The PDK used here is ASAP7 with modified .lib files: the timing, capacitance and power values were changed, while the .lef, .gds and wire RC files are unchanged. All results below are for the modified .lib, and differ from what the original PDK gives.

File: src/rtl/hamming_pkg.sv
// Shared constants and receiver state encoding for the Hamming(7,4) serial front end.
package hamming_pkg;

  localparam int CODE_WIDTH = 7;
  localparam int DATA_WIDTH = 4;
  localparam int BIT_IDX_W  = $clog2(CODE_WIDTH);

  typedef enum logic [2:0] {
    WAIT_IDLE,
    IDLE,
    START,
    DATA,
    STOP
  } rx_state_e;

endpackage

File: src/rtl/serial_bit_timer.sv
// Bit-period counter. Counts 0..CLKS_PER_BIT-1 and wraps on the full strobe.
// The clear input forces it back to zero.
module serial_bit_timer #(
  parameter int CLKS_PER_BIT = 16
) (
  input  logic clk,
  input  logic rst_n,
  input  logic clear_i,
  output logic half_o,
  output logic full_o
);

  localparam int CW = $clog2(CLKS_PER_BIT);

  logic [CW-1:0] cnt_q, cnt_d;

  assign half_o = (cnt_q == CW'(CLKS_PER_BIT / 2 - 1));
  assign full_o = (cnt_q == CW'(CLKS_PER_BIT - 1));

  // NOTE: every always_comb output gets a default first so no path can infer a latch.
  always_comb begin
    cnt_d = cnt_q + 1'b1;
    if (clear_i || full_o) cnt_d = '0;
  end

  // NOTE: sequential state uses non-blocking assignments only, so all flops update together.
  always_ff @(posedge clk or negedge rst_n) begin
    if (!rst_n) cnt_q <= '0;
    else        cnt_q <= cnt_d;
  end

endmodule

File: src/rtl/hamming_serial_rx.sv
// Serial receiver for 7-bit Hamming codewords (start, 7 bits MSB first, stop).
// Delivers each word through a one-entry valid/ready buffer and flags framing errors and overruns.
module hamming_serial_rx
  import hamming_pkg::*;
#(
  parameter int CLKS_PER_BIT = 16
) (
  input  logic                  Clock,
  input  logic                  Reset_n,
  input  logic                  SerialIn,
  output logic [CODE_WIDTH-1:0] ReceivedHammingCode,
  output logic                  CodeValid,
  input  logic                  CodeReady,
  output logic                  FramingError,
  output logic                  Overrun
);

  logic [1:0]            sync_q;
  logic                  rx;
  rx_state_e             state_q, state_d;
  logic [BIT_IDX_W-1:0]  bit_idx_q, bit_idx_d;
  logic [CODE_WIDTH-1:0] shift_q, shift_d;
  logic [CODE_WIDTH-1:0] code_q, code_d;
  logic                  valid_q, valid_d;
  logic                  fe_q, fe_d;
  logic                  ov_q, ov_d;
  logic                  timer_clear, timer_half, timer_full;
  logic                  stop_sample;

  serial_bit_timer #(
    .CLKS_PER_BIT(CLKS_PER_BIT)
  ) u_timer (
    .clk    (Clock),
    .rst_n  (Reset_n),
    .clear_i(timer_clear),
    .half_o (timer_half),
    .full_o (timer_full)
  );

  // Synchronizer resets to the idle-line level.
  always_ff @(posedge Clock or negedge Reset_n) begin
    if (!Reset_n) sync_q <= 2'b11;
    else          sync_q <= {sync_q[0], SerialIn};
  end

  assign rx = sync_q[1];

  always_comb begin
    state_d     = state_q;
    bit_idx_d   = bit_idx_q;
    shift_d     = shift_q;
    timer_clear = 1'b0;
    stop_sample = 1'b0;
    case (state_q)
      WAIT_IDLE: begin
        timer_clear = 1'b1;
        if (rx) state_d = IDLE;
      end
      IDLE: begin
        timer_clear = 1'b1;
        if (!rx) state_d = START;
      end
      START: begin
        if (timer_half) begin
          timer_clear = 1'b1;
          if (rx) begin
            state_d = IDLE;
          end else begin
            state_d   = DATA;
            bit_idx_d = '0;
          end
        end
      end
      DATA: begin
        if (timer_full) begin
          shift_d = {shift_q[CODE_WIDTH-2:0], rx};
          if (bit_idx_q == BIT_IDX_W'(CODE_WIDTH - 1)) state_d = STOP;
          else                                         bit_idx_d = bit_idx_q + 1'b1;
        end
      end
      STOP: begin
        if (timer_full) begin
          stop_sample = 1'b1;
          state_d     = rx ? IDLE : WAIT_IDLE;
        end
      end
      default: state_d = WAIT_IDLE;
    endcase
  end

  // Accept and deliver may coincide: the pop clears valid, the push then sets it again.
  always_comb begin
    code_d  = code_q;
    valid_d = valid_q;
    fe_d    = 1'b0;
    ov_d    = 1'b0;
    if (valid_q && CodeReady) valid_d = 1'b0;
    if (stop_sample) begin
      if (!rx) begin
        fe_d = 1'b1;
      end else if (!valid_q || CodeReady) begin
        code_d  = shift_q;
        valid_d = 1'b1;
      end else begin
        ov_d = 1'b1;
      end
    end
  end

  always_ff @(posedge Clock or negedge Reset_n) begin
    if (!Reset_n) begin
      state_q   <= WAIT_IDLE;
      bit_idx_q <= '0;
      shift_q   <= '0;
      code_q    <= '0;
      valid_q   <= 1'b0;
      fe_q      <= 1'b0;
      ov_q      <= 1'b0;
    end else begin
      state_q   <= state_d;
      bit_idx_q <= bit_idx_d;
      shift_q   <= shift_d;
      code_q    <= code_d;
      valid_q   <= valid_d;
      fe_q      <= fe_d;
      ov_q      <= ov_d;
    end
  end

  assign ReceivedHammingCode = code_q;
  assign CodeValid           = valid_q;
  assign FramingError        = fe_q;
  assign Overrun             = ov_q;

endmodule
File: config.mk
export PLATFORM = asap7
export DESIGN_NAME = hamming_serial_rx
export DESIGN_NICKNAME = d
export VERILOG_FILES = /design/src/rtl/hamming_pkg.sv /design/src/rtl/serial_bit_timer.sv /design/src/rtl/hamming_serial_rx.sv
export SDC_FILE = /design/constraint.sdc
export NUM_CORES = 1
export LEC_CHECK = 0
export BUFFER_PORTS_ARGS = -buffer_cell BUFx3_ASAP7_75t_R
export CAP_MARGIN = 20
export CORE_MARGIN = 1
export CORE_UTILIZATION = 40
export CORNER = WC
export CTS_CLUSTER_DIAMETER = 30
export DETAILED_ROUTE_END_ITERATION = 6
export GPL_TIMING_DRIVEN = 0
export HOLD_SLACK_MARGIN = 8.0
export PLACE_DENSITY_LB_ADDON = 0.3
export SYNTH_ARGS = -nofsm -noshare
export SYNTH_HDL_FRONTEND = slang
export SYNTH_SLANG_ARGS = --single-unit
export WC_NLDM_LIB_FILES = /design/modified/asap7sc7p5t_AO_RVT_SS_nldm_211120.lib /design/modified/asap7sc7p5t_INVBUF_RVT_SS_nldm_220122.lib /design/modified/asap7sc7p5t_OA_RVT_SS_nldm_211120.lib /design/modified/asap7sc7p5t_SIMPLE_RVT_SS_nldm_211120.lib /design/modified/asap7sc7p5t_SEQ_RVT_SS_nldm_220123.lib
File: constraint.sdc
# times in ps, capacitances in fF
create_clock -name Clock -period 503 [get_ports Clock]
set_input_delay 50.3 -clock Clock [delete_from_list [all_inputs] [get_ports Clock]]
set_output_delay 50.3 -clock Clock [all_outputs]
set_load 3 [all_outputs]
File: asap7_excerpts/config.mk
# Excerpt of asap7/config.mk
# A value set with ?= is a default, which the design's own settings replace.
export DONT_USE_CELLS          = *x1p*_ASAP7* *xp*_ASAP7*
export DONT_USE_CELLS          += SDF* ICG*
export PLACE_DENSITY ?= 0.60
export MIN_ROUTING_LAYER       ?= M2
export MIN_CLK_ROUTING_LAYER   ?= M4
export MAX_ROUTING_LAYER       ?= M7
File: asap7_excerpts/tech.lef
# Excerpt of asap7/lef/asap7_tech_1x_201209.lef
LAYER M1
  TYPE ROUTING ;
  DIRECTION VERTICAL ;
  PITCH 0.036 ;
  WIDTH 0.018 ;
END M1
LAYER M2
  TYPE ROUTING ;
  DIRECTION HORIZONTAL ;
  WIDTH 0.018 ;
  PITCH 0.045 0.036 ;
END M2
LAYER M3
  TYPE ROUTING ;
  DIRECTION VERTICAL ;
  PITCH 0.036 ;
  WIDTH 0.018 ;
END M3
LAYER M4
  TYPE ROUTING ;
  DIRECTION HORIZONTAL ;
  PITCH 0.048 ;
  WIDTH 0.024 ;
END M4
LAYER M5
  TYPE ROUTING ;
  DIRECTION VERTICAL ;
  PITCH 0.048 ;
  WIDTH 0.024 ;
END M5
LAYER M6
  TYPE ROUTING ;
  DIRECTION HORIZONTAL ;
  PITCH 0.064 ;
  WIDTH 0.032 ;
END M6
LAYER M7
  TYPE ROUTING ;
  DIRECTION VERTICAL ;
  PITCH 0.064 ;
  WIDTH 0.032 ;
  TYPE ROUTING ;
  DIRECTION VERTICAL ;
END M7
# Excerpt of asap7/lef/asap7sc7p5t_28_R_1x_220121a.lef
SITE asap7sc7p5t
  CLASS CORE ;
  SIZE 0.054 BY 0.270 ;
END asap7sc7p5t
File: asap7_excerpts/setRC.tcl
# Excerpt of asap7/setRC.tcl
# kohm/um and fF/um, for estimates until the routed wires are extracted.
set_layer_rc -layer M2 -resistance 4.62311E-02 -capacitance 1.84542E-01
set_layer_rc -layer M3 -resistance 3.63251E-02 -capacitance 1.53955E-01
set_layer_rc -layer M4 -resistance 2.03083E-02 -capacitance 1.89434E-01
set_layer_rc -layer M5 -resistance 1.93005E-02 -capacitance 1.71593E-01
set_layer_rc -layer M6 -resistance 1.18619E-02 -capacitance 1.76146E-01
set_layer_rc -layer M7 -resistance 1.25311E-02 -capacitance 1.47030E-01
set_wire_rc -signal -resistance 3.23151E-02 -capacitance 1.73323E-01
set_wire_rc -clock -resistance 5.13971E-02 -capacitance 1.44549E-01
File: asap7_excerpts/modified/cells.lib
/* modified .lib (not the original values) */
/* Excerpt of the modified library that the flow read. It holds, for a selection of cell families,
   the type with the most total area after synthesis of the first run. Some cells of the worst setup
   path after synthesis of the first run are included. Some of that path's arcs have their delay
   table, with only the index points near the path's slews and loads. The other tables are samples,
   cut to their first index points. All files have the units and conditions of the first. Other
   cells, attributes and tables are omitted. */
/* /design/modified/asap7sc7p5t_AO_RVT_SS_nldm_211120.lib (modified) */
library (asap7sc7p5t_AO_RVT_SS_nldm_211120) {
  delay_model : table_lookup;
  capacitive_load_unit (1,ff);
  leakage_power_unit : "1pW";
  time_unit : "1ps";
  voltage_unit : "1V";
  nom_voltage : 0.63;
  lu_table_template (delay_template_7x7_x1) {
    variable_1 : input_net_transition;
    variable_2 : total_output_net_capacitance;
  }
  cell (AOI21x1_ASAP7_75t_R) {
    area : 0.11664;
    leakage_power () {
      value : 1139.53;
    }
    pin (Y) {
      direction : output;
      function : "(!A1 * !B) + (!A2 * !B)";
      max_capacitance : 23.04;
      timing () {
        related_pin : "A1";
        timing_sense : negative_unate;
        timing_type : combinational;
        cell_rise (delay_template_7x7_x1) {
          index_1 ("5, 10");
          index_2 ("0.36, 0.72");
          values ( \
            "6.86536, 8.26654", \
            "7.54304, 8.95441" \
          );
        }
      }
    }
    pin (A1) {
      direction : input;
      capacitance : 0.802971;
    }
    pin (A2) {
      direction : input;
      capacitance : 0.690575;
    }
    pin (B) {
      direction : input;
      capacitance : 0.831753;
    }
  }
}
/* /design/modified/asap7sc7p5t_INVBUF_RVT_SS_nldm_220122.lib (modified) */
library (asap7sc7p5t_INVBUF_RVT_SS_nldm_211120) {
  lu_table_template (delay_template_7x7_x1) {
    variable_1 : input_net_transition;
    variable_2 : total_output_net_capacitance;
  }
  power_lut_template (power_template_7x7_x1) {
    variable_1 : input_transition_time;
    variable_2 : total_output_net_capacitance;
  }
  cell (BUFx2_ASAP7_75t_R) {
    area : 0.0729;
    leakage_power () {
      value : 924.091;
    }
    pin (Y) {
      direction : output;
      function : "A";
      max_capacitance : 92.16;
    }
    pin (A) {
      direction : input;
      capacitance : 0.379875;
    }
  }
  cell (BUFx6f_ASAP7_75t_R) {
    area : 0.1458;
    pin (Y) {
      direction : output;
      function : "A";
      max_capacitance : 184.32;
      timing () {
        related_pin : "A";
        timing_sense : positive_unate;
        timing_type : combinational;
        cell_fall (delay_template_7x7_x1) {
          index_1 ("20, 40");
          index_2 ("2.88, 5.76");
          values ( \
            "22.7585, 25.4321", \
            "28.1942, 30.886" \
          );
        }
      }
    }
    pin (A) {
      direction : input;
      capacitance : 0.83943;
    }
  }
  cell (INVx1_ASAP7_75t_R) {
    area : 0.04374;
    leakage_power () {
      value : 466.724;
    }
    pin (Y) {
      direction : output;
      function : "!A";
      max_capacitance : 46.08;
      timing () {
        related_pin : "A";
        timing_sense : negative_unate;
        timing_type : combinational;
        cell_rise (delay_template_7x7_x1) {
          index_1 ("5, 10");
          index_2 ("0.72, 1.44, 2.88");
          values ( \
            "10.7309, 15.7932, 25.789", \
            "12.6419, 17.7391, 27.7464" \
          );
        }
      }
      internal_power () {
        related_pin : "A";
        rise_power (power_template_7x7_x1) {
          index_1 ("5, 10");
          index_2 ("0.72, 1.44, 2.88");
          values ( \
            "0.119848, 0.121698, 0.123013", \
            "0.116422, 0.119059, 0.12061" \
          );
        }
      }
    }
    pin (A) {
      direction : input;
      capacitance : 0.613492;
    }
  }
}
/* /design/modified/asap7sc7p5t_OA_RVT_SS_nldm_211120.lib (modified) */
library (asap7sc7p5t_OA_RVT_SS_nldm_211120) {
  lu_table_template (delay_template_7x7_x1) {
    variable_1 : input_net_transition;
    variable_2 : total_output_net_capacitance;
  }
  power_lut_template (power_template_7x7_x1) {
    variable_1 : input_transition_time;
    variable_2 : total_output_net_capacitance;
  }
  cell (OA21x2_ASAP7_75t_R) {
    area : 0.10206;
    leakage_power () {
      value : 1397.58;
    }
    pin (Y) {
      direction : output;
      function : "(A1 * B) + (A2 * B)";
      max_capacitance : 92.16;
      timing () {
        related_pin : "A2";
        timing_sense : positive_unate;
        timing_type : combinational;
        cell_rise (delay_template_7x7_x1) {
          index_1 ("10, 20");
          index_2 ("1.44, 2.88");
          values ( \
            "26.4671, 31.4012", \
            "29.2607, 34.1447" \
          );
        }
      }
      internal_power () {
        related_pin : "B";
        when : "(!A1 * A2)";
        rise_power (power_template_7x7_x1) {
          index_1 ("5, 10, 20");
          index_2 ("1.44, 2.88, 5.76");
          values ( \
            "0.101864, 0.106339, 0.110508", \
            "0.100439, 0.104756, 0.108997", \
            "0.0980315, 0.101941, 0.106176" \
          );
        }
      }
    }
    pin (A1) {
      direction : input;
      capacitance : 0.523265;
    }
    pin (A2) {
      direction : input;
      capacitance : 0.553782;
    }
    pin (B) {
      direction : input;
      capacitance : 0.54224;
    }
  }
}
/* /design/modified/asap7sc7p5t_SIMPLE_RVT_SS_nldm_211120.lib (modified) */
library (asap7sc7p5t_SIMPLE_RVT_SS_nldm_211120) {
  lu_table_template (delay_template_7x7_x1) {
    variable_1 : input_net_transition;
    variable_2 : total_output_net_capacitance;
  }
  cell (AND3x1_ASAP7_75t_R) {
    area : 0.08748;
    leakage_power () {
      value : 980.07;
    }
    pin (Y) {
      direction : output;
      function : "(A * B * C)";
      max_capacitance : 46.08;
      timing () {
        related_pin : "A";
        timing_sense : positive_unate;
        timing_type : combinational;
        cell_rise (delay_template_7x7_x1) {
          index_1 ("5, 10");
          index_2 ("0.72, 1.44");
          values ( \
            "29.774, 35.1903", \
            "30.8978, 36.2822" \
          );
        }
      }
    }
    pin (A) {
      direction : input;
      capacitance : 0.488315;
    }
    pin (B) {
      direction : input;
      capacitance : 0.454908;
    }
    pin (C) {
      direction : input;
      capacitance : 0.454205;
    }
  }
  cell (NAND2x1_ASAP7_75t_R) {
    area : 0.08748;
    leakage_power () {
      value : 907.711;
    }
    pin (Y) {
      direction : output;
      function : "(!A) + (!B)";
      max_capacitance : 46.08;
      timing () {
        related_pin : "A";
        timing_sense : negative_unate;
        timing_type : combinational;
        cell_rise (delay_template_7x7_x1) {
          index_1 ("5, 10, 20");
          index_2 ("0.72, 1.44, 2.88");
          values ( \
            "11.926, 15.7076, 23.1114", \
            "13.236, 17.05, 24.4845", \
            "16.0545, 19.8454, 27.2802" \
          );
        }
      }
    }
    pin (A) {
      direction : input;
      capacitance : 0.952646;
    }
    pin (B) {
      direction : input;
      capacitance : 0.952177;
    }
  }
  cell (NOR2x1_ASAP7_75t_R) {
    area : 0.08748;
    leakage_power () {
      value : 703.316;
    }
    pin (Y) {
      direction : output;
      function : "(!A * !B)";
      max_capacitance : 46.08;
    }
    pin (A) {
      direction : input;
      capacitance : 0.977813;
    }
    pin (B) {
      direction : input;
      capacitance : 0.99388;
    }
  }
  cell (NOR2x2_ASAP7_75t_R) {
    area : 0.1458;
    pin (Y) {
      direction : output;
      function : "(!A * !B)";
      max_capacitance : 92.16;
      timing () {
        related_pin : "B";
        timing_sense : negative_unate;
        timing_type : combinational;
        cell_rise (delay_template_7x7_x1) {
          index_1 ("40, 80, 160");
          index_2 ("1.44, 2.88, 5.76");
          values ( \
            "21.5724, 28.1599, 38.6307", \
            "26.6879, 35.5502, 49.6152", \
            "32.3066, 44.3684, 63.2727" \
          );
        }
      }
    }
    pin (A) {
      direction : input;
      capacitance : 1.88254;
    }
    pin (B) {
      direction : input;
      capacitance : 2.00431;
    }
  }
  cell (OR3x1_ASAP7_75t_R) {
    area : 0.08748;
    leakage_power () {
      value : 552.8;
    }
    pin (Y) {
      direction : output;
      function : "(A) + (B) + (C)";
      max_capacitance : 46.08;
    }
    pin (A) {
      direction : input;
      capacitance : 0.560163;
    }
    pin (B) {
      direction : input;
      capacitance : 0.521121;
    }
    pin (C) {
      direction : input;
      capacitance : 0.521652;
    }
  }
  cell (OR5x2_ASAP7_75t_R) {
    area : 0.13122;
    pin (Y) {
      direction : output;
      function : "(A) + (B) + (C) + (D) + (E)";
      max_capacitance : 92.16;
      timing () {
        related_pin : "E";
        timing_sense : positive_unate;
        timing_type : combinational;
        cell_fall (delay_template_7x7_x1) {
          index_1 ("10, 20, 40");
          index_2 ("2.88, 5.76");
          values ( \
            "95.034, 107.501", \
            "96.9543, 109.456", \
            "100.044, 112.512" \
          );
        }
      }
    }
    pin (A) {
      direction : input;
      capacitance : 0.492026;
    }
    pin (B) {
      direction : input;
      capacitance : 0.440714;
    }
    pin (C) {
      direction : input;
      capacitance : 0.439029;
    }
    pin (D) {
      direction : input;
      capacitance : 0.44142;
    }
    pin (E) {
      direction : input;
      capacitance : 0.479931;
    }
  }
  cell (TIEHIx1_ASAP7_75t_R) {
    area : 0.04374;
    leakage_power () {
      value : 0.530404;
    }
    pin (H) {
      direction : output;
      function : "1";
    }
  }
  cell (XOR2x2_ASAP7_75t_R) {
    area : 0.16038;
    leakage_power () {
      value : 2172.41;
    }
    pin (Y) {
      direction : output;
      function : "(A * !B) + (!A * B)";
      max_capacitance : 92.16;
      timing () {
        related_pin : "A";
        timing_sense : positive_unate;
        timing_type : combinational;
        when : "!B";
        cell_rise (delay_template_7x7_x1) {
          index_1 ("5, 10");
          index_2 ("1.44, 2.88");
          values ( \
            "18.79, 22.2631", \
            "19.6186, 23.0842" \
          );
        }
      }
    }
    pin (A) {
      direction : input;
      capacitance : 0.669331;
    }
    pin (B) {
      direction : input;
      capacitance : 0.711913;
    }
  }
}
/* /design/modified/asap7sc7p5t_SEQ_RVT_SS_nldm_220123.lib (modified) */
library (asap7sc7p5t_SEQ_RVT_SS_nldm_220123) {
  lu_table_template (delay_template_7x7) {
    variable_1 : input_net_transition;
    variable_2 : total_output_net_capacitance;
  }
  power_lut_template (passive_power_template_7x1) {
    variable_1 : input_transition_time;
  }
  cell (DFFASRHQNx1_ASAP7_75t_R) {
    area : 0.37908;
    leakage_power () {
      value : 1882.06;
    }
    pin (QN) {
      direction : output;
      function : "IQN";
      max_capacitance : 46.08;
      timing () {
        related_pin : "CLK";
        timing_sense : non_unate;
        timing_type : rising_edge;
        cell_fall (delay_template_7x7) {
          index_1 ("5, 10");
          index_2 ("0.72, 1.44, 2.88");
          values ( \
            "46.6003, 52.0251, 60.2585", \
            "47.6629, 53.0999, 61.335" \
          );
        }
      }
    }
    pin (CLK) {
      direction : input;
      capacitance : 0.334166;
      internal_power () {
        when : "(!D * !RESETN * !SETN * !QN)";
        rise_power (passive_power_template_7x1) {
          index_1 ("5, 10");
          values ( \
            "0.290807, 0.288654" \
          );
        }
      }
    }
    pin (D) {
      direction : input;
      capacitance : 0.406414;
    }
    pin (RESETN) {
      direction : input;
      capacitance : 0.542099;
    }
    pin (SETN) {
      direction : input;
      capacitance : 0.790336;
    }
    ff (IQN,IQNN) {
      clear : "!SETN";
      clocked_on : "CLK";
      next_state : "!D";
      preset : "!RESETN";
    }
  }
}
# results with the modified .lib
Use of the excerpt's cells after synthesis of the first run
{ "synth_cell_usage": {"columns": ["lib_cell", "count", "total_area_um2"], "rows": [
  ["DFFASRHQNx1", 29, 10.993],
  ["INVx1", 21, 0.919],
  ["OA21x2", 9, 0.919],
  ["AND3x1", 10, 0.875],
  ["NAND2x1", 9, 0.787],
  ["AOI21x1", 6, 0.700],
  ["BUFx2", 9, 0.656],
  ["XOR2x2", 3, 0.481],
  ["NOR2x1", 5, 0.437],
  ["OR3x1", 4, 0.350],
  ["BUFx6f", 1, 0.146],
  ["NOR2x2", 1, 0.146],
  ["OR5x2", 1, 0.131],
  ["TIEHIx1", 1, 0.044],
  ["types not in the excerpt (12)", 30, 3.368],
  ["total", 139, 20.951]
]} }

Slew, load and delay along the worst setup path after synthesis of the first run
OpenSTA, ideal clock, no wires.
{ "synth_path_start": {"path_kind": "flip-flop to flip-flop", "launch_clock_arrival_ps": 0.0} }
{ "synth_path_arcs": {"columns": ["lib_cell", "arc", "edge_in_out", "in_slew_ps", "fanout", "load_fF", "arc_delay_ps"], "rows": [
  ["DFFASRHQNx1", "CLK->QN", "rise->fall", 0.0, 1, 0.84, 46.4],
  ["BUFx6f", "A->Y", "fall->fall", 21.3, 5, 3.04, 23.3],
  ["OR4x1", "D->Y", "fall->fall", 9.9, 3, 1.38, 63.1],
  ["OR5x2", "E->Y", "fall->fall", 29.2, 4, 4.24, 104.3],
  ["NOR2x2", "B->Y", "fall->rise", 48.1, 4, 4.49, 35.9],
  ["BUFx12f", "A->Y", "rise->rise", 48.2, 10, 6.73, 28.0],
  ["OA21x2", "A2->Y", "rise->rise", 13.0, 1, 0.41, 23.8]
]} }
{ "synth_path_end": {"arrival_time_ps": 324.7, "required_time_ps": 483.6, "slack_ps": 158.9} }

# results with the modified .lib
==> results of run 1 <==
per-stage QoR:
step	instance area [um^2]	hold WS, ps	total power [W]
after CTS	25.46	8.921	0.0002168
after floorplan	22.18	25.45	0.0001759
after detailed placement	24.83	42.41	0.0001868
after global routing	25.53	14.02	0.0002235
after global placement	24.83	42.83	0.0001841
final	25.53	15.03	0.0002160
final cells by class:
type,count,area (um^2),share of cell area (%)
timing repair buffer,15,1.283,5.026
buffer,12,1.152,4.512
clock buffer,7,0.5540,2.170
tap,52,1.516,5.939
tie,29,1.268,4.969
sequential,29,10.99,43.06
multi-input combinational,76,7.844,30.73
inverter,21,0.9185,3.598
repair_timing:
item / CTS / global route
hold buffers: 1 / 1
gates resized for setup: 0 / 0
hold endpoints to repair: 1 / 1
cell usage after synthesis, drive strengths merged:
master	instances
BUF	12
OAI21	4
INV	21
AO21	4
AND5	2
NOR2	6
NAND2	9
OR4	2
OR3	4
XOR2	3
AOI21	6
TIEHI	1
OA21	9
AND3	10
OR5	1
AND2	4
OR2	2
XNOR2	1
OA211	2
AND4	4
AO221	3
DFFASRHQN	29
final timing paths:
path                            depth (start not counted)  slack [ps]        startpoint                     end
worst max-delay path                                    6         137  u_timer.cnt_q[0]  ReceivedHammingCode[5]
worst min-delay path                                    1          15           Reset_n  ReceivedHammingCode[0]
worst max register to register                          6         137  u_timer.cnt_q[0]  ReceivedHammingCode[5]
worst min register to register                          1          42         sync_q[0]               sync_q[1]
max in group asynchronous                               1         448           Reset_n               sync_q[0]
min in group Clock                                      2          21          SerialIn               sync_q[0]
sequential cells by signal (all words and copies together), names as in the netlist:
name                 count
state_q                  3
CodeValid                1
sync_q                   2
shift_q                  7
u_timer.cnt_q            4
bit_idx_q                3
ReceivedHammingCode      7
FramingError             1
Overrun                  1
layer usage:
metal  vias up  global-route usage [%]
M7           -                       0
M6           0                       0
M5           0                   2.086
M4          13                   2.092
M3          54                   10.12
M2         742                   9.734
M1         523                       -
power groups by stage:
stage,logic [W],clock network (W),registers [W]
after global placement,0.0000779,0,0.000106
final,0.0000808,0.0000299,0.000105
after CTS,0.0000803,0.0000311,0.000105
after global routing,0.0000845,0.0000328,0.000106
after floorplan,0.0000709,0,0.000105
after detailed placement,0.0000800,0,0.000107
placed cells by master (no fill, tap or decap), drive strengths merged:
cell type   n
XOR2        3
NAND2       9
AND4        4
OR4         2
BUF        34
AO21        4
OR2         2
OAI21       4
AND3       10
INV        21
NOR2        6
AND5        2
OA21        9
TIEHI      29
AND2        4
OR5         1
OR3         4
XNOR2       1
AOI21       6
OA211       2
DFFASRHQN  29
AO221       3
logic make-up after synthesis:
group,count (synthesis),share of synthesized area [%]
buffers and inverters,33,9.882
XOR/XNOR,4,3.062
flip-flops,29,52.47
AND/OR/NAND/NOR,44,19.55
other,1,0.2088
AO/OA/AOI/OAI,28,14.82
worst reg2reg max path, stage delays in order (launching register included):
cell and delay [ps]:
DFFASRHQNx1 54, BUFx6f 24, OR4x1 66, OR5x2 108, NOR2x2 40, BUFx12f 29, OA21x2 27
==> reports/qor.txt, run 1 <==
Final WS setup: 137.1 ps
Register share of total power: 48.7%
Setup Crit Path Kind: register to register
Die area: 85.32 um^2
Leak: 131.0 nW
Core area: 50.42 um^2
CTS sink count: 29
Max_slew headroom: 71.82%
Final nets: 193
DR vias/cell: 5.527
IO buf count: 13
DRT Pass-1 Iters: 3
Setup violators final: 0
Global-route wire length before repair: 533 um
Drt wl/cell: 1.299 um
Final min period: 365.9 ps
Power Density: 8461 nW/um^2
Critical path data required time: 535 ps
DR vias: 1332
Power share of the clock group: 13.9%
Synthesized flop and latch total: 29
Largest net degree at the start of global routing: 30
Top cell type's share of synthesized area: 52.47%
DRT Wirelength: 313 um
M4 Wirelength: 21 um
Max Root-Sink Buffers: 2
Outcome: completed
Fmax achieved: 2733 MHz
I/O pin count: 14
CP endpoint kind: register
Top Metal Used: M5
Critical path data arrival time: 398 ps
Worst-path maximum fanout: 10
Crit path max-delay family: simple AND/OR/NAND/NOR gates
Pint: 0.0001536 W
Total Routing Usage GR: 4.929%
Fillers: 244
Max-slew violation count: 0
Syn Area/Cell: 0.1507 um^2
FP Rows: 26
TritonCTS Buffers: 5
HP Class: input pin to async pin
Type of origin of the critical path: register
Synth warn: 1
Hold Violations, Final: 0
Clk slew on worst S/H paths: 27 ps
Ant. Diodes: 0
Clock latency on the worst-skew pair: 51 ps
Final core occ: 50.64%
Area growth from synthesis to layout: 21.85%
M3 wire length: 164 um
RSZ-0062 raised after global routing: false
Combinational share of power: 37.4%
Post-place setup slack: 144.0 ps
Initial Utilization: 41.55%
Fin crit share: 72.75%
Sw Ratio: 28.85%
Leading area contributor after synthesis: DFFASRHQNx1
Clock tree from TritonCTS: built
Placed insts: 232
Switching power: 0.00006231 W
WL M2: 117 um
Clk Tree Root Cell: BUFx2
Register area share after synthesis: 52.47%
Die H: 9.237 um
Layout Cells excl Fill: 241
Via count of the first global-routing pass: 1253
Layout cell share with drive strength beyond 1: 30.16%
Drt drc: 0
Post-synth cell types: 26
Largest cells by area after synthesis: DFFASRHQNx1 (52%), INVx1 (4.4%), OA21x2 (4.4%), AND3x1 (4.2%), NAND2x1 (3.8%)
Post-DP HPWL: 231.6 um
Crit-path max cell delay: 108 ps
Grt ovf: 0
Slowest library cell on the worst path: OR5x2
# H-tree levels: 2
WP buf/inv: 2
Antenna Nets Post-Route: 0
Layout Skew: 3.751 ps
GP Congestion: 0.4982
Die width: 9.237 um
Setup Total Neg Slack: 0 ps
Number of DRC markers in iteration 0: 14
Max-cap viol count: 0
Cell Chain, Critical Path: BUFx6f, OR4x1, OR5x2, NOR2x2, BUFx12f, OA21x2
Post-CTS Setup Inserts: 0
Mapped Cells: 139
Maximum VDD drop: 0.001529 V
Mapped Area: 20.95 um^2
Worst-margin pin slew: 90.17 ps
Note: power is estimated with default switching activity, not from simulation.
==> inputs of run 2 (changes only) <==
clock period = 356 ps   (was 503 ps; I/O delays follow)
# results with the modified .lib
==> run 2 against run 1 <==
Compared with the run above:
- setup slack got worse by 130 ps
- non-clock buffer count rose by 4
- count of clock-buffer cells in the layout unchanged
- final cell count is 1.7% higher
- critical path type unchanged
- highest routed layer unchanged
- clock skew grew 0.062 ps
- via count up 0.60%
- design area increased by 1.7%
- largest cell class unchanged
- clock power is 41% higher
==> reports/qor.txt, run 2 (synthesis results as in run 1) <==
Outcome: completed (unchanged)
Hold Violations, Final: 0 (unchanged)
M4 usage: 2.092% (unchanged)
Worst-margin pin slew: 86.51 ps (was 90.17 ps)
Leading cell types in the layout, fill and taps excluded: DFFASRHQNx1 (29), TIEHIx1 (29), INVx1 (21), BUFx2 (19), BUFx3 (14) (was DFFASRHQNx1 (29), TIEHIx1 (29), INVx1 (21), BUFx2 (17), BUFx3 (14))
Total Routing Usage GR: 4.988% (was 4.929%)
DR vias: 1340 (was 1332)
Power Total: 0.0003056 W (was 0.0002160 W)
Largest net degree at the start of global routing: 30 (unchanged)
CTS sink count: 29 (unchanged)
Placed cell areas: 24.83 um^2 (unchanged)
Core area: 50.42 um^2 (unchanged)
Max-cap viol count: 0 (unchanged)
Combinational share of power: 37.4% (about the same)
DRT Wirelength: 317 um (was 313 um)
Ant. Diodes: 0 (unchanged)
Post-place setup slack: -3.019 ps (was 144.0 ps)
M2 Use GR: 9.865% (was 9.734%)
Final nets: 197 (was 193)
Critical path data required time: 389 ps (was 535 ps)
Die width: 9.237 um (unchanged)
Pint: 0.0002173 W (was 0.0001536 W)
# H-tree levels: 2 (unchanged)
Global-route wire length before repair: 541 um (was 533 um)
Drt wl/cell: 1.294 um (was 1.299 um)
I/O pin count: 14 (unchanged)
Critical path data arrival time: 380 ps (was 398 ps)
Max Root-Sink Buffers: 2 (unchanged)
Post-DP HPWL: 231.6 um (unchanged)
Number of DRC markers in iteration 0: 15 (was 14)
Power share of the clock group: 13.8% (was 13.9%)
Clk Tree Root Cell: BUFx2 (unchanged)
IO buf count: 13 (unchanged)
GP Congestion: 0.4982 (unchanged)
Layout Skew: 3.813 ps (was 3.751 ps)
Setup violators final: 0 (unchanged)
Switching power: 0.00008824 W (was 0.00006231 W)
Leak: 137.4 nW (was 131.0 nW)
Drt drc: 0 (unchanged)
Power Density: 11770 nW/um^2 (was 8461 nW/um^2)
DRT Pass-1 Iters: 2 (was 3)
FP Rows: 26 (unchanged)
Fmax achieved: 2884 MHz (was 2733 MHz)
DR vias/cell: 5.469 (was 5.527)
Maximum VDD drop: 0.002160 V (was 0.001529 V)
Clk slew on worst S/H paths: 27 ps (about the same)
Placed insts: 232 (unchanged)
Sw Ratio: 28.87% (was 28.85%)
Final min period: 346.8 ps (was 365.9 ps)
Register share of total power: 48.7% (about the same)
Final WS setup: 9.219 ps (was 137.1 ps)
Max-slew violation count: 0 (unchanged)
Die H: 9.237 um (unchanged)
Global Route M3 Usage: 10.26% (was 10.12%)
Layout Cells excl Fill: 245 (was 241)
Grt ovf: 0 (unchanged)
Type of origin of the critical path: register (unchanged)
Fin crit share: 97.41% (was 72.75%)
Via count of the first global-routing pass: 1278 (was 1253)
Clock latency on the worst-skew pair: 51 ps (about the same)
CP endpoint kind: register (unchanged)
Layout cell share with drive strength beyond 1: 31.61% (was 30.16%)
Max_slew headroom: 72.97% (was 71.82%)
Initial Utilization: 41.55% (unchanged)
Setup Crit Path Kind: register to register (unchanged)
Worst-path maximum fanout: 5 (was 10)
HP Class: input pin to register (was input pin to async pin)
Antenna Nets Post-Route: 0 (unchanged)
Die area: 85.32 um^2 (unchanged)
Final cell area excluding filler cells: 25.97 um^2 (was 25.53 um^2)
Area growth from synthesis to layout: 23.94% (was 21.85%)
Clock tree from TritonCTS: built (unchanged)
RSZ-0062 raised after global routing: false (unchanged)
Setup Total Neg Slack: 0 ps (unchanged)
Fillers: 245 (was 244)
GRT Max-Usage Layer: M3 (unchanged)
TritonCTS Buffers: 5 (unchanged)
## run 2: power groups by stage
| stage | clock (W) | sequential, W | combinational (W) |
|---|---|---|---|
| after floorplan | 0 | 0.000148 | 0.000100 |
| after global placement | 0 | 0.000150 | 0.000110 |
| after detailed placement | 0 | 0.000151 | 0.000113 |
| after CTS | 0.0000439 | 0.000149 | 0.000114 |
| after global routing | 0.0000463 | 0.000150 | 0.000120 |
| final | 0.0000423 | 0.000149 | 0.000114 |
## run 2: metal layers
layer  wire length, um  vias up
M7                   0        -
M5                   9        0
M4                  21       13
M3                 167       54
M1                   -      531
M2                 119      742
M6                   0        0
## run 2: cell type report
class	instances	area (um^2)	area share [%]
buffer	12	1.152	4.436
clock buffer	7	0.5540	2.134
inverter	21	0.9185	3.537
multi-input combinational	76	7.844	30.21
sequential	29	10.99	42.34
tap	52	1.516	5.839
tie	29	1.268	4.885
timing repair buffer	19	1.720	6.625
## run 2: repair_timing
item | CTS | global route
setup buffers | 1 | 1
gates resized for setup | 0 | 0
hold buffers | 4 | 0
gates cloned | 0 | 0
endpoints found under the setup margin | 7 | 7
endpoints found under the hold margin | 31 | 0
pin swaps | 2 | 0
## run 2: per-stage QoR
step	utilization (%)	hold slack (ps)
6_report	51.50	13.02
5_1_grt	51.50	8.306
4_1_cts	51.21	10.74
3_5_place_dp	49.25	42.30
3_3_place_gp	49.25	42.15
2_1_floorplan	-	10.75
## run 2: worst paths after layout
| check | endpoint | slack [ps] | depth (start not counted) | from |
|---|---|---|---|---|
| max | Overrun | 9 | 6 | u_timer.cnt_q[0] |
| min | CodeValid | 13 | 3 | CodeReady |
| max reg2reg | Overrun | 9 | 6 | u_timer.cnt_q[0] |
| min reg2reg | sync_q[1] | 42 | 1 | sync_q[0] |
| max in group asynchronous | sync_q[0] | 301 | 2 | Reset_n |
| min in group asynchronous | Overrun | 18 | 2 | Reset_n |
## run 2: critical path, cell delays in order (launching register included)
cell and delay [ps]:
DFFASRHQNx1 54, BUFx6f 24, OR4x1 66, OR5x2 99, BUFx6f 28, OR3x1 43
INVx1 14
